==> src/rtl/mult_pkg.sv <==
// Shared types and limits for the shift-add multiplier core.
package mult_pkg;
  localparam int unsigned MULT_WIDTH_MIN = 2;
  localparam int unsigned MULT_WIDTH_MAX = 32;

  typedef enum logic [2:0] {
    IDLE,
    CLEAR,
    ADD,
    SHIFT,
    DONE
  } mult_state_t;
endpackage

==> src/rtl/mult_shift_reg.sv <==
// Register with synchronous clear, right shift with serial in, and parallel load.
// Priority is clear > shift > load; the serial-out bit is simply q_o[0].
module mult_shift_reg #(
  parameter int WIDTH = 8
) (
  input  logic             clk_i,
  input  logic             clr_i,
  input  logic             shift_i,
  input  logic             load_i,
  input  logic             sin_i,
  input  logic [WIDTH-1:0] d_i,
  output logic [WIDTH-1:0] q_o
);
  logic [WIDTH-1:0] q_q;

  always_ff @(posedge clk_i) begin
    if (clr_i)        q_q <= '0;
    else if (shift_i) q_q <= {sin_i, q_q[WIDTH-1:1]};
    else if (load_i)  q_q <= d_i;
  end

  assign q_o = q_q;
endmodule

==> src/rtl/mult_core.sv <==
// Shift-add multiplier: A/B shift registers, S multiplicand, X sign/carry bit and
// a sequencing FSM. Signed mode subtracts the final partial product.
module mult_core
  import mult_pkg::*;
#(
  parameter int WIDTH = 8
) (
  input  logic             Clk,
  input  logic             Reset,
  input  logic             Start,
  input  logic             ClearA_LoadB,
  input  logic             Signed_Mode,
  input  logic [WIDTH-1:0] Sw,
  output logic [WIDTH-1:0] Aval,
  output logic [WIDTH-1:0] Bval,
  output logic             Xval,
  output logic             Busy,
  output logic             Done
);
  localparam int CNT_W = $clog2(WIDTH) + 1;
  localparam logic [CNT_W-1:0] LAST_CNT = CNT_W'(WIDTH - 1);

  mult_state_t      state_q, state_d;
  logic [WIDTH-1:0] s_q, s_d;
  logic             x_q, x_d;
  logic [CNT_W-1:0] cnt_q, cnt_d;
  logic             mode_q, mode_d;
  logic             busy_q, done_q;

  logic [WIDTH-1:0] a_val, b_val;
  logic             a_clr, a_shift, a_load;
  logic             b_clr, b_shift, b_load;
  logic [WIDTH:0]   a_ext, s_ext, sum;
  logic             last;

  assign a_ext = {mode_q & a_val[WIDTH-1], a_val};
  assign s_ext = {mode_q & s_q[WIDTH-1], s_q};
  assign last  = (cnt_q == LAST_CNT);
  // The MSB of a two's-complement multiplier has negative weight.
  assign sum   = (mode_q && last) ? (a_ext - s_ext) : (a_ext + s_ext);

  always_comb begin
    state_d = state_q;
    s_d     = s_q;
    x_d     = x_q;
    cnt_d   = cnt_q;
    mode_d  = mode_q;
    a_clr   = Reset;
    a_shift = 1'b0;
    a_load  = 1'b0;
    b_clr   = Reset;
    b_shift = 1'b0;
    b_load  = 1'b0;
    case (state_q)
      IDLE: begin
        if (ClearA_LoadB) begin
          a_clr  = 1'b1;
          x_d    = 1'b0;
          b_load = 1'b1;
        end else if (Start) begin
          s_d     = Sw;
          mode_d  = Signed_Mode;
          state_d = CLEAR;
        end
      end
      CLEAR: begin
        a_clr   = 1'b1;
        x_d     = 1'b0;
        cnt_d   = '0;
        state_d = ADD;
      end
      ADD: begin
        if (b_val[0]) begin
          a_load = 1'b1;
          x_d    = sum[WIDTH];
        end
        state_d = SHIFT;
      end
      SHIFT: begin
        a_shift = 1'b1;
        b_shift = 1'b1;
        if (!mode_q) x_d = 1'b0;
        cnt_d   = cnt_q + 1'b1;
        state_d = last ? DONE : ADD;
      end
      DONE: begin
        if (!Start) state_d = IDLE;
      end
      default: state_d = IDLE;
    endcase
  end

  // Busy/Done are registered from the current state, so they trail it by one edge.
  always_ff @(posedge Clk) begin
    if (Reset) begin
      state_q <= IDLE;
      s_q     <= '0;
      x_q     <= 1'b0;
      cnt_q   <= '0;
      mode_q  <= 1'b0;
      busy_q  <= 1'b0;
      done_q  <= 1'b0;
    end else begin
      state_q <= state_d;
      s_q     <= s_d;
      x_q     <= x_d;
      cnt_q   <= cnt_d;
      mode_q  <= mode_d;
      busy_q  <= (state_q == CLEAR) || (state_q == ADD) || (state_q == SHIFT);
      done_q  <= (state_q == DONE);
    end
  end

  mult_shift_reg #(.WIDTH(WIDTH)) u_areg (
    .clk_i  (Clk),
    .clr_i  (a_clr),
    .shift_i(a_shift),
    .load_i (a_load),
    .sin_i  (x_q),
    .d_i    (sum[WIDTH-1:0]),
    .q_o    (a_val)
  );

  mult_shift_reg #(.WIDTH(WIDTH)) u_breg (
    .clk_i  (Clk),
    .clr_i  (b_clr),
    .shift_i(b_shift),
    .load_i (b_load),
    .sin_i  (a_val[0]),
    .d_i    (Sw),
    .q_o    (b_val)
  );

  assign Aval = a_val;
  assign Bval = b_val;
  assign Xval = x_q;
  assign Busy = busy_q;
  assign Done = done_q;
endmodule
==> config.mk <==
export PLATFORM = asap7
export DESIGN_NAME = mult_core
export DESIGN_NICKNAME = d
export VERILOG_FILES = /design/src/rtl/mult_pkg.sv /design/src/rtl/mult_shift_reg.sv /design/src/rtl/mult_core.sv
export SDC_FILE = /design/constraint.sdc
export NUM_CORES = 1
export LEC_CHECK = 0
export BUFFER_PORTS_ARGS = -buffer_cell BUFx2_ASAP7_75t_R
export CORE_MARGIN = 1
export CORE_UTILIZATION = 55
export CORNER = BC
export CTS_CLUSTER_DIAMETER = 10
export DETAILED_ROUTE_END_ITERATION = 16
export GPL_ROUTABILITY_DRIVEN = 0
export HOLD_SLACK_MARGIN = 5.0
export PLACE_DENSITY = 0.87
export SYNTH_ARGS = -nofsm -noshare
export SYNTH_HDL_FRONTEND = slang
export SYNTH_HIERARCHICAL = 1
export SYNTH_MINIMUM_KEEP_SIZE = 0
export SYNTH_SLANG_ARGS = --single-unit
==> constraint.sdc <==
# times in ps, capacitances in fF
create_clock -name Clk -period 470 [get_ports Clk]
set_clock_uncertainty 15 [all_clocks]
set_input_delay 117.5 -clock Clk [delete_from_list [all_inputs] [get_ports Clk]]
set_output_delay 117.5 -clock Clk [all_outputs]
set_load 5 [all_outputs]
; Word-level counts from Yosys, hierarchy flattened
; Index checks and enable logic that the tools add are counted.
[word_totals]
out_inout_bits = 19
in_bits = 13
wordCells = 59
register_bits = 35
[op_classes]
mux = 22
add_sub_neg = 3
n_bitwise = 3
eq_ne = 11
n_reduce_logical = 11
[op_table]
columns = cell, n
row1 = 8-bit 2-to-1 mux, 4
row2 = 3-bit case mux with 5 select lines, 1
row3 = 3-bit 2-to-1 mux, 4
row4 = 2-bit != test (second input constant), 5
row5 = 9-bit adder, 1
row6 = 1-bit 2-to-1 mux, 9
row7 = 9-bit 2-to-1 mux, 1
row8 = 9-bit subtractor, 1
row9 = 4-bit case mux with 2 select lines, 1
row10 = 3-bit by 2-bit == test with 1-bit output (second input constant), 2
row11 = 3-bit AND reduction, 2
row12 = 2-bit nonzero test, 3
row13 = 4-bit by 1-bit adder with 4-bit output (second input constant), 1
row14 = 4-bit by 3-bit == test with 1-bit output (second input constant), 1
row15 = 1-bit case mux with 4 select lines, 1
row16 = 4-bit AND reduction, 1
row17 = 4-bit nonzero test, 1
row18 = 3-bit by 1-bit == test with 1-bit output (second input constant), 1
row19 = 3-bit == test (second input constant), 1
row20 = 3-bit zero test, 1
row21 = 1-bit AND, 2
row22 = 1-bit logical OR, 2
row23 = 2-bit by 1-bit != test with 1-bit output (second input constant), 1
row24 = 1-bit case mux with 2 select lines, 1
row25 = other kinds (2), 2

; Logic depth before layout (Yosys ltp)
; Gate-level depths: netlist (run 1).
[logic_depth]
depth_word = 5
ltp_mapped = 16
depth_no_buf = 15

; By module
; Netlist (run 1), hierarchy kept.
[modules_own_cells]
columns = module, instances, seq_area_each_um2, area_per_inst_um2, cells_per_inst
row1 = mult_core, 1, 5.540, 23.649, 191
row2 = mult_shift_reg, 2, 2.333, 6.415, 54

; Least setup slack after synthesis (run 1)
; No wires, ideal clock.
[synth_path]
path_kind = register to register
from = reg cnt_q[0]
to = reg u_areg.q_q[6], in the netlist u_areg/q_o[6]
required_time_ps = 440.0
setup_slack_ps = 74.3
setup_ps = 15.0
arrival_time_ps = 365.6
path_stages_with_launch = 17
period_less_slack_ps = 395.7
path_cell_list = DFFHQNx1 NOR3x1 AND3x2 BUFx4f OR2x4 XOR2x2 FAx1 INVx1 AO211x2 AND4x1 AND4x2 OR2x2 AND2x2 AO21x1 XNOR2x2 AO21x1 OA21x2
[synth_via]
elab_chain_len = 5
[synth_rtl]
columns = element, line_no
row1 = start: declaration, mult_core.sv:26  ; logic [CNT_W-1:0] cnt_q, cnt_d;
row2 = start signal: assignment, mult_core.sv:107  ; cnt_q <= cnt_d;
row3 = 4-bit by 3-bit == test with 1-bit output, mult_core.sv:38  ; assign last = (cnt_q == LAST_CNT);
row4 = 1-bit logical AND, mult_core.sv:40  ; assign sum = (mode_q && last) ? (a_ext - s_ext) : (a_ext + s_ext);
row5 = 9-bit 2-to-1 mux, mult_core.sv:40
row6 = net sum[6], mult_core.sv:33  ; logic [WIDTH:0] a_ext, s_ext, sum;
row7 = 8-bit 2-to-1 mux, mult_shift_reg.sv:19  ; else if (load_i) q_q <= d_i;
row8 = 8-bit 2-to-1 mux, mult_shift_reg.sv:18  ; else if (shift_i) q_q <= {sin_i, q_q[WIDTH-1:1]};
row9 = end signal: assignment, mult_shift_reg.sv:18
row10 = end signal: assignment, mult_shift_reg.sv:19
row11 = end: declaration, mult_shift_reg.sv:14  ; logic [WIDTH-1:0] q_q;
; The timed path passes the listed nets, and every way through them passes these cells. The select of a mux whose other input is x is not followed.
; A chain may end at the register's enable or synchronous reset.

; Final worst setup path (run 1)
; Same ends and word-level chain as after synthesis.

==> flow_metrics.tcl, run 1 <==
set metrics [dict create \
    outcome "completed" \
    power_frac_comb_pct 33.9 \
    core_area_sq_um 63.42 \
    wl_per_cell_um 1.672 \
    critPathKind "flop to flop" \
    antenna_cells 0 \
    synth.area.top_cells "DFFHQNx1 28%, AOI21x1 6.1%, AO21x1 5.5%, INVx1 5.0%, OA21x2 5.0%" \
    r2r-end "u_areg/q_o[6]$_SDFFE_PP0P_" \
    io_buffers 31 \
    min_to "cnt_q[2]$_SDFFE_PP0P_" \
    crit_fanout 7 \
    syn-cell-area_sq_um 36.48 \
    postRouteAntennaNets 0 \
    syn_avg_cell_area_sq_um 0.1220 \
    start_util_pct 57.52 \
    place_inst 367 \
    r2r_slack_ps 63 \
    relSlewSlack_pct 35.48 \
    clockRootBuffer "BUFx2" \
    m4_usage_pct 2.595 \
    end_kind "flop" \
    hold_path_depth 1 \
    p_int_w 0.0002254 \
    ff2ff_path_depth 15 \
    ios 32 \
    vdd_drop_max_mv 2.647 \
    synth_top_area_share_pct 27.98 \
    cts_resized 0 \
    r2r-start "cnt_q[0]$_SDFFE_PP0P_" \
    dr.pass1.iters 4 \
    grt_start_max_net_pins 34 \
    mostFrequentLayoutCells "42 x INVx1, 36 x BUFx2, 35 x DFFHQNx1" \
    cp.arrival_ps 424 \
    area_delta_synth_final_pct 7.834 \
    dieArea_sq_um 102.9 \
    die_h_um 10.14 \
    ys_seq_area_share_pct 27.98 \
    final_common_cell "INVx1" \
    viasPerCell 6.843 \
    htree_num_levels 2 \
    yosysTopAreaCell "DFFHQNx1" \
    cts_buffer_depth 2 \
    hp-start "cnt_q[2]$_SDFFE_PP0P_" \
    switchingPower_w 0.0001092 \
    drt-total-wl_um 627 \
    worstPathCellList "NOR3x1 > AND3x2 > OR2x4 > XOR2x2 > FAx1 > INVx1 > AO211x2 > AND4x1 > AND4x2 > OR2x2 > AND2x2 > AO21x1 > XNOR2x2 > AO21x1 > OA21x2" \
    nets 331 \
    hold_viol_final 0 \
    cts_tree "done" \
    cts_hold_buf 0 \
    cts_made_buffers 5 \
    first_iter_violations 42 \
    p_leak_nw 25.68 \
    crit_slowest_cell "DFFHQNx1" \
    synth-async-reset-ratio_pct 0 \
    swShare_pct 32.62 \
    setup-violations-final 0 \
    tightest_slew_ps 206.5 \
    tns_ps 0 \
    post-cts-setup-buffers 0 \
    cpPeakStageDelay_ps 55 \
    busiest_layer "M2" \
    grtUsagem3_pct 15.73 \
    fmax_ghz 2.457 \
    required_ps 487 \
    hold_ws_ps 26.41 \
    cpMostUsedCell "AO21x1" \
    power_density_nw_per_um2 8506 \
    vias 2566 \
    ys_ff_latch 35 \
    globalRouteOverflowTotal 0 \
    grt_pass1_wl_mm 1.026 \
    layout-drive-gt1-share_pct 36.59 \
    post-route-min-period_ps 407.1 \
    slew_viol_final 0 \
    rows 29 \
    layoutNonFillerInstCount 375 \
    syn_inst 299 \
    use_m2_pct 17.20 \
    place_hpwl_um 484.4 \
    die_x_um 10.14 \
    seq_power_share_pct 38.3 \
    n_fill_cell 334 \
    grt_pass1_vias 2357 \
    fin_crit_sh_pct 86.61 \
    pwr-share-clk_pct 27.8 \
    drc 0 \
    rsz0062_at_grt "no" \
    syn_nets 314 \
    insertion_delay_ps 40 \
    grt.total_usage_pct 7.749 \
    clkSinkCount 35 \
    worstSetupStartpointType "flop" \
    yosys_warnings 34 \
    ys.flop_type "DFFHQNx1" \
    path_clk_slew_ps 28 \
    hold_class "flop to flop" \
    ys_types 40 \
    cap_viol_max_count 0 \
]
==> routing by layer <==
layer | vias up | share of wire (%) | wire [um]
M3 | 142 | 49 | 309
M1 | 1039 | - | -
M6 | 0 | 0 | 0
M7 | - | 0 | 0
M2 | 1367 | 38 | 241
M5 | 0 | 3.0 | 19
M4 | 18 | 8.9 | 56
==> flip-flops by register name (all words and copies together), names as in the netlist <==
name,flops
Xval,1
u_areg/q_o,8
cnt_q,4
state_q,3
Done,1
s_q,8
u_breg/q_o,8
mode_q,1
Busy,1
==> power groups by stage <==
stage                      Clock, W  Sequential (W)  Combinational (W)
after floorplan                   0        0.000129           0.000109
after global placement            0        0.000133           0.000112
after detailed placement          0        0.000133           0.000113
after CTS                 0.0000937        0.000128           0.000114
after global routing      0.0000970        0.000129           0.000118
final                     0.0000929        0.000128           0.000114
==> cell usage after synthesis (6+ instances only) <==
| library cell | number |
|---|---|
| INVx1 | 42 |
| DFFHQNx1 | 35 |
| AO21x1 | 23 |
| AOI21x1 | 19 |
| NAND2x1 | 19 |
| NOR2x1 | 19 |
| OA21x2 | 18 |
| OA211x2 | 13 |
| AND3x1 | 11 |
| XNOR2x2 | 11 |
| BUFx2 | 9 |
| AND2x2 | 8 |
| OAI21x1 | 7 |
| OR3x1 | 7 |
| BUFx6f | 6 |
==> through the flow <==
stage | setup slack (ps) | total power, W | area [sq um] | utilization [%]
after global placement | 69.20 | 0.0002447 | 38.33 | 60.44
after global routing | 53.06 | 0.0003436 | 39.34 | 62.02
after CTS | 64.39 | 0.0003356 | 39.34 | 62.02
after detailed placement | 62.61 | 0.0002459 | 38.33 | 60.44
final | 62.94 | 0.0003346 | 39.34 | 62.02
after floorplan | 74.34 | 0.0002374 | 36.48 | -
==> worst max path at each step <==
| stage | start | to | slack [ps] | cells past startpoint |
|---|---|---|---|---|
| after floorplan | cnt_q[0]$_SDFFE_PP0P_ | u_areg/q_o[6]$_SDFFE_PP0P_ | 74 | 16 |
| after global placement | cnt_q[0]$_SDFFE_PP0P_ | u_areg/q_o[6]$_SDFFE_PP0P_ | 69 | 15 |
| after detailed placement | cnt_q[0]$_SDFFE_PP0P_ | u_areg/q_o[6]$_SDFFE_PP0P_ | 63 | 15 |
| after CTS | cnt_q[0]$_SDFFE_PP0P_ | u_areg/q_o[6]$_SDFFE_PP0P_ | 64 | 15 |
| after global routing | cnt_q[0]$_SDFFE_PP0P_ | u_areg/q_o[6]$_SDFFE_PP0P_ | 53 | 15 |
| final | cnt_q[0]$_SDFFE_PP0P_ | u_areg/q_o[6]$_SDFFE_PP0P_ | 63 | 15 |
==> critical path: cells and delay by family (launching register included) <==
| kind | cells | cell delay (ps) |
|---|---|---|
| DFF | 1 | 55 |
| buffers and inverters | 1 | 24 |
| adders and majority gates | 1 | 27 |
| AOI/OAI and AO/OA | 4 | 65 |
| xor gates and xnor gates | 2 | 48 |
| and+or+nand+nor | 7 | 163 |
==> area by class of cell <==
| type | count | area [sq um] | share of cell area, % |
|---|---|---|---|
| multi-input cells | 200 | 22.25 | 56.56 |
| flip-flops and latches | 35 | 10.21 | 25.95 |
| repair buffers | 32 | 2.347 | 5.967 |
| inverters | 42 | 1.837 | 4.670 |
| well taps | 58 | 1.691 | 4.299 |
| clock buffers | 6 | 0.8019 | 2.039 |
| clock inverters | 2 | 0.2041 | 0.5189 |
==> kinds of logic after synthesis <==
logic type / synth area share, %
AO/OA/AOI/OAI: 28.82
buffers and inverters: 11.03
flip-flops: 27.98
AND/OR/NAND/NOR: 22.54
adder cells (fa/ha/maj): 2.558
XOR/XNOR: 7.074
No activity file was read; power rests on OpenSTA's default activity.
==> run 2, diff against run 1 <==
clock period = 400 ps   (was 470 ps; I/O delays follow)
==> run 2 against run 1 <==
  * Utilization grew 0.69 points
  * Clock power grew 17%
  * Cell count grew 1.3%
  * Via count grew 1.7%
  * Sequential cell count is the same
  * Worst hold slack gained 0.24 ps
  * Total power grew 18%
  * Fmax grew 7.4%
  * Combinational power grew 18%
  * Non-clock buffer count grew 5
  * Design area grew 1.1%
  * Count of clock-buffer cells in the layout is the same
  * Critical path type unchanged
  * Critical endpoint unchanged
  * Largest power group unchanged
==> flow_metrics.tcl, run 2 (synthesized netlist as in run 1, its figures left out) <==
set metrics [dict create \
    outcome "completed" \
    first_iter_violations 44 \
    end_kind "flop" \
    setup-violations-final 0 \
    clkSinkCount 35 \
    ff2ff_path_depth 15 \
    grt.total_usage_pct 7.971 \
    worst_slack_ps 21.06 \
    drc 0 \
    io_buffers 31 \
    cts_made_buffers 5 \
    rows 29 \
    path_buf_inv 1 \
    viasPerCell 6.868 \
    tightest_slew_ps 112.6 \
    rsz0062_at_grt "no" \
    power_density_nw_per_um2 9899 \
    grt_pass1_wl_mm 1.054 \
    cp.arrival_ps 397 \
    insertion_delay_ps 40 \
    die_h_um 10.14 \
    postRouteAntennaNets 0 \
    r2r_slack_ps 21 \
    core_area_sq_um 63.42 \
    fin_crit_sh_pct 94.73 \
    layout-drive-gt1-share_pct 37.58 \
    vias 2610 \
    cap_viol_max_count 0 \
    place_ws_ps 20.58 \
    start_util_pct 57.52 \
    mostFrequentLayoutCells "42 x INVx1, 36 x BUFx2, 35 x DFFHQNx1" \
    clockRootBuffer "BUFx2" \
    placed_cell_area_sq_um 38.77 \
    dieArea_sq_um 102.9 \
    area_delta_synth_final_pct 9.033 \
    p_leak_nw 26.27 \
    cts_resized 0 \
    post-cts-setup-buffers 0 \
    htree_num_levels 2 \
    cts_tree "done" \
    nets 336 \
    crit_fanout 6 \
    cts_buffer_depth 2 \
    crit_end "u_areg/q_o[6]$_SDFFE_PP0P_" \
    vdd_drop_max_mv 2.733 \
    hold_ws_ps 26.65 \
    drt-total-wl_um 637 \
    r2r-end "u_areg/q_o[6]$_SDFFE_PP0P_" \
    crit_family "simple AND/OR/NAND/NOR gates" \
    relSlewSlack_pct 64.81 \
    finalInstanceArea_sq_um 39.77 \
    cts_hold_buf 0 \
    hold_class "flop to flop" \
    globalRouteOverflowTotal 0 \
    worstSetupStartpointType "flop" \
    grt_pass1_vias 2365 \
    place_hpwl_um 494.4 \
    crit_slowest_cell "DFFHQNx1" \
    tns_ps 0 \
    r2r-start "cnt_q[0]$_SDFFE_PP0P_" \
    required_ps 418 \
    n_fill_cell 354 \
    path_clk_slew_ps 30 \
    ios 32 \
    post-route-min-period_ps 378.9 \
    critPathKind "flop to flop" \
    wl_per_cell_um 1.676 \
    crit_cells 15 \
    cpMostUsedCell "AO21x1" \
    worstPathCellList "NOR3x1 > AND3x2 > OR2x4 > XOR2x2 > FAx1 > INVx1 > AO211x2 > AND4x1 > AND4x2 > OR2x2 > AND2x2 > AO21x1 > XNOR2x2 > AO21x1 > OA21x2" \
    antenna_cells 0 \
    worstSetupStartpoint "cnt_q[0]$_SDFFE_PP0P_" \
    fmax_ghz 2.639 \
    slew_viol_final 0 \
    grt_start_max_net_pins 19 \
    dr.pass1.iters 2 \
    die_x_um 10.14 \
    hold_viol_final 0 \
    cpPeakStageDelay_ps 54 \
    final_common_cell "INVx1" \
]
## run 2: how the worst min path moves through the flow
stage | startpoint | endpoint | slack, ps | depth (start not counted)
finish | cnt_q[2]$_SDFFE_PP0P_ | cnt_q[2]$_SDFFE_PP0P_ | 27 | 1
global route | cnt_q[2]$_SDFFE_PP0P_ | cnt_q[2]$_SDFFE_PP0P_ | 29 | 1
CTS | cnt_q[2]$_SDFFE_PP0P_ | cnt_q[2]$_SDFFE_PP0P_ | 27 | 1
detailed placement | cnt_q[2]$_SDFFE_PP0P_ | cnt_q[2]$_SDFFE_PP0P_ | 26 | 1
global placement | cnt_q[2]$_SDFFE_PP0P_ | cnt_q[2]$_SDFFE_PP0P_ | 24 | 1
floorplan | cnt_q[2]$_SDFFE_PP0P_ | cnt_q[2]$_SDFFE_PP0P_ | 23 | 1
## run 2: cell type report
cell class	instances	area [sq um]	area share, %
clock buffer	6	0.8019	2.016
timing repair buffer	37	2.785	7.001
sequential	35	10.21	25.66
clock inverter	2	0.2041	0.5132
multi-input combinational	200	22.25	55.94
tap	58	1.691	4.252
inverter	42	1.837	4.619
## run 2: through the flow
step / std cells / utilization, % / power, W
after floorplan: 299 / - / 0.0002790
after global placement: 372 / 61.13 / 0.0002876
after detailed placement: 372 / 61.13 / 0.0002892
after CTS: 380 / 62.71 / 0.0003941
after global routing: 380 / 62.71 / 0.0004039
final: 380 / 62.71 / 0.0003937
## run 2: power breakdown
| group | switching, W | leakage (nW) | internal, W |
|---|---|---|---|
| Sequential | 0.00000942 | 5.72 | 0.000141 |
| Clock | 0.0000544 | 0.837 | 0.0000547 |
| Combinational | 0.0000647 | 19.7 | 0.0000699 |
## run 2: layer usage
metal	part of all wire (%)	wire, um	up-vias	global-route usage [%]
M4	9.4	60	24	2.839
M2	38	245	1402	17.72
M7	0	0	-	0
M5	2.5	16	0	1.860
M6	0	0	0	0
M3	49	314	134	16.22
M1	-	-	1050	-
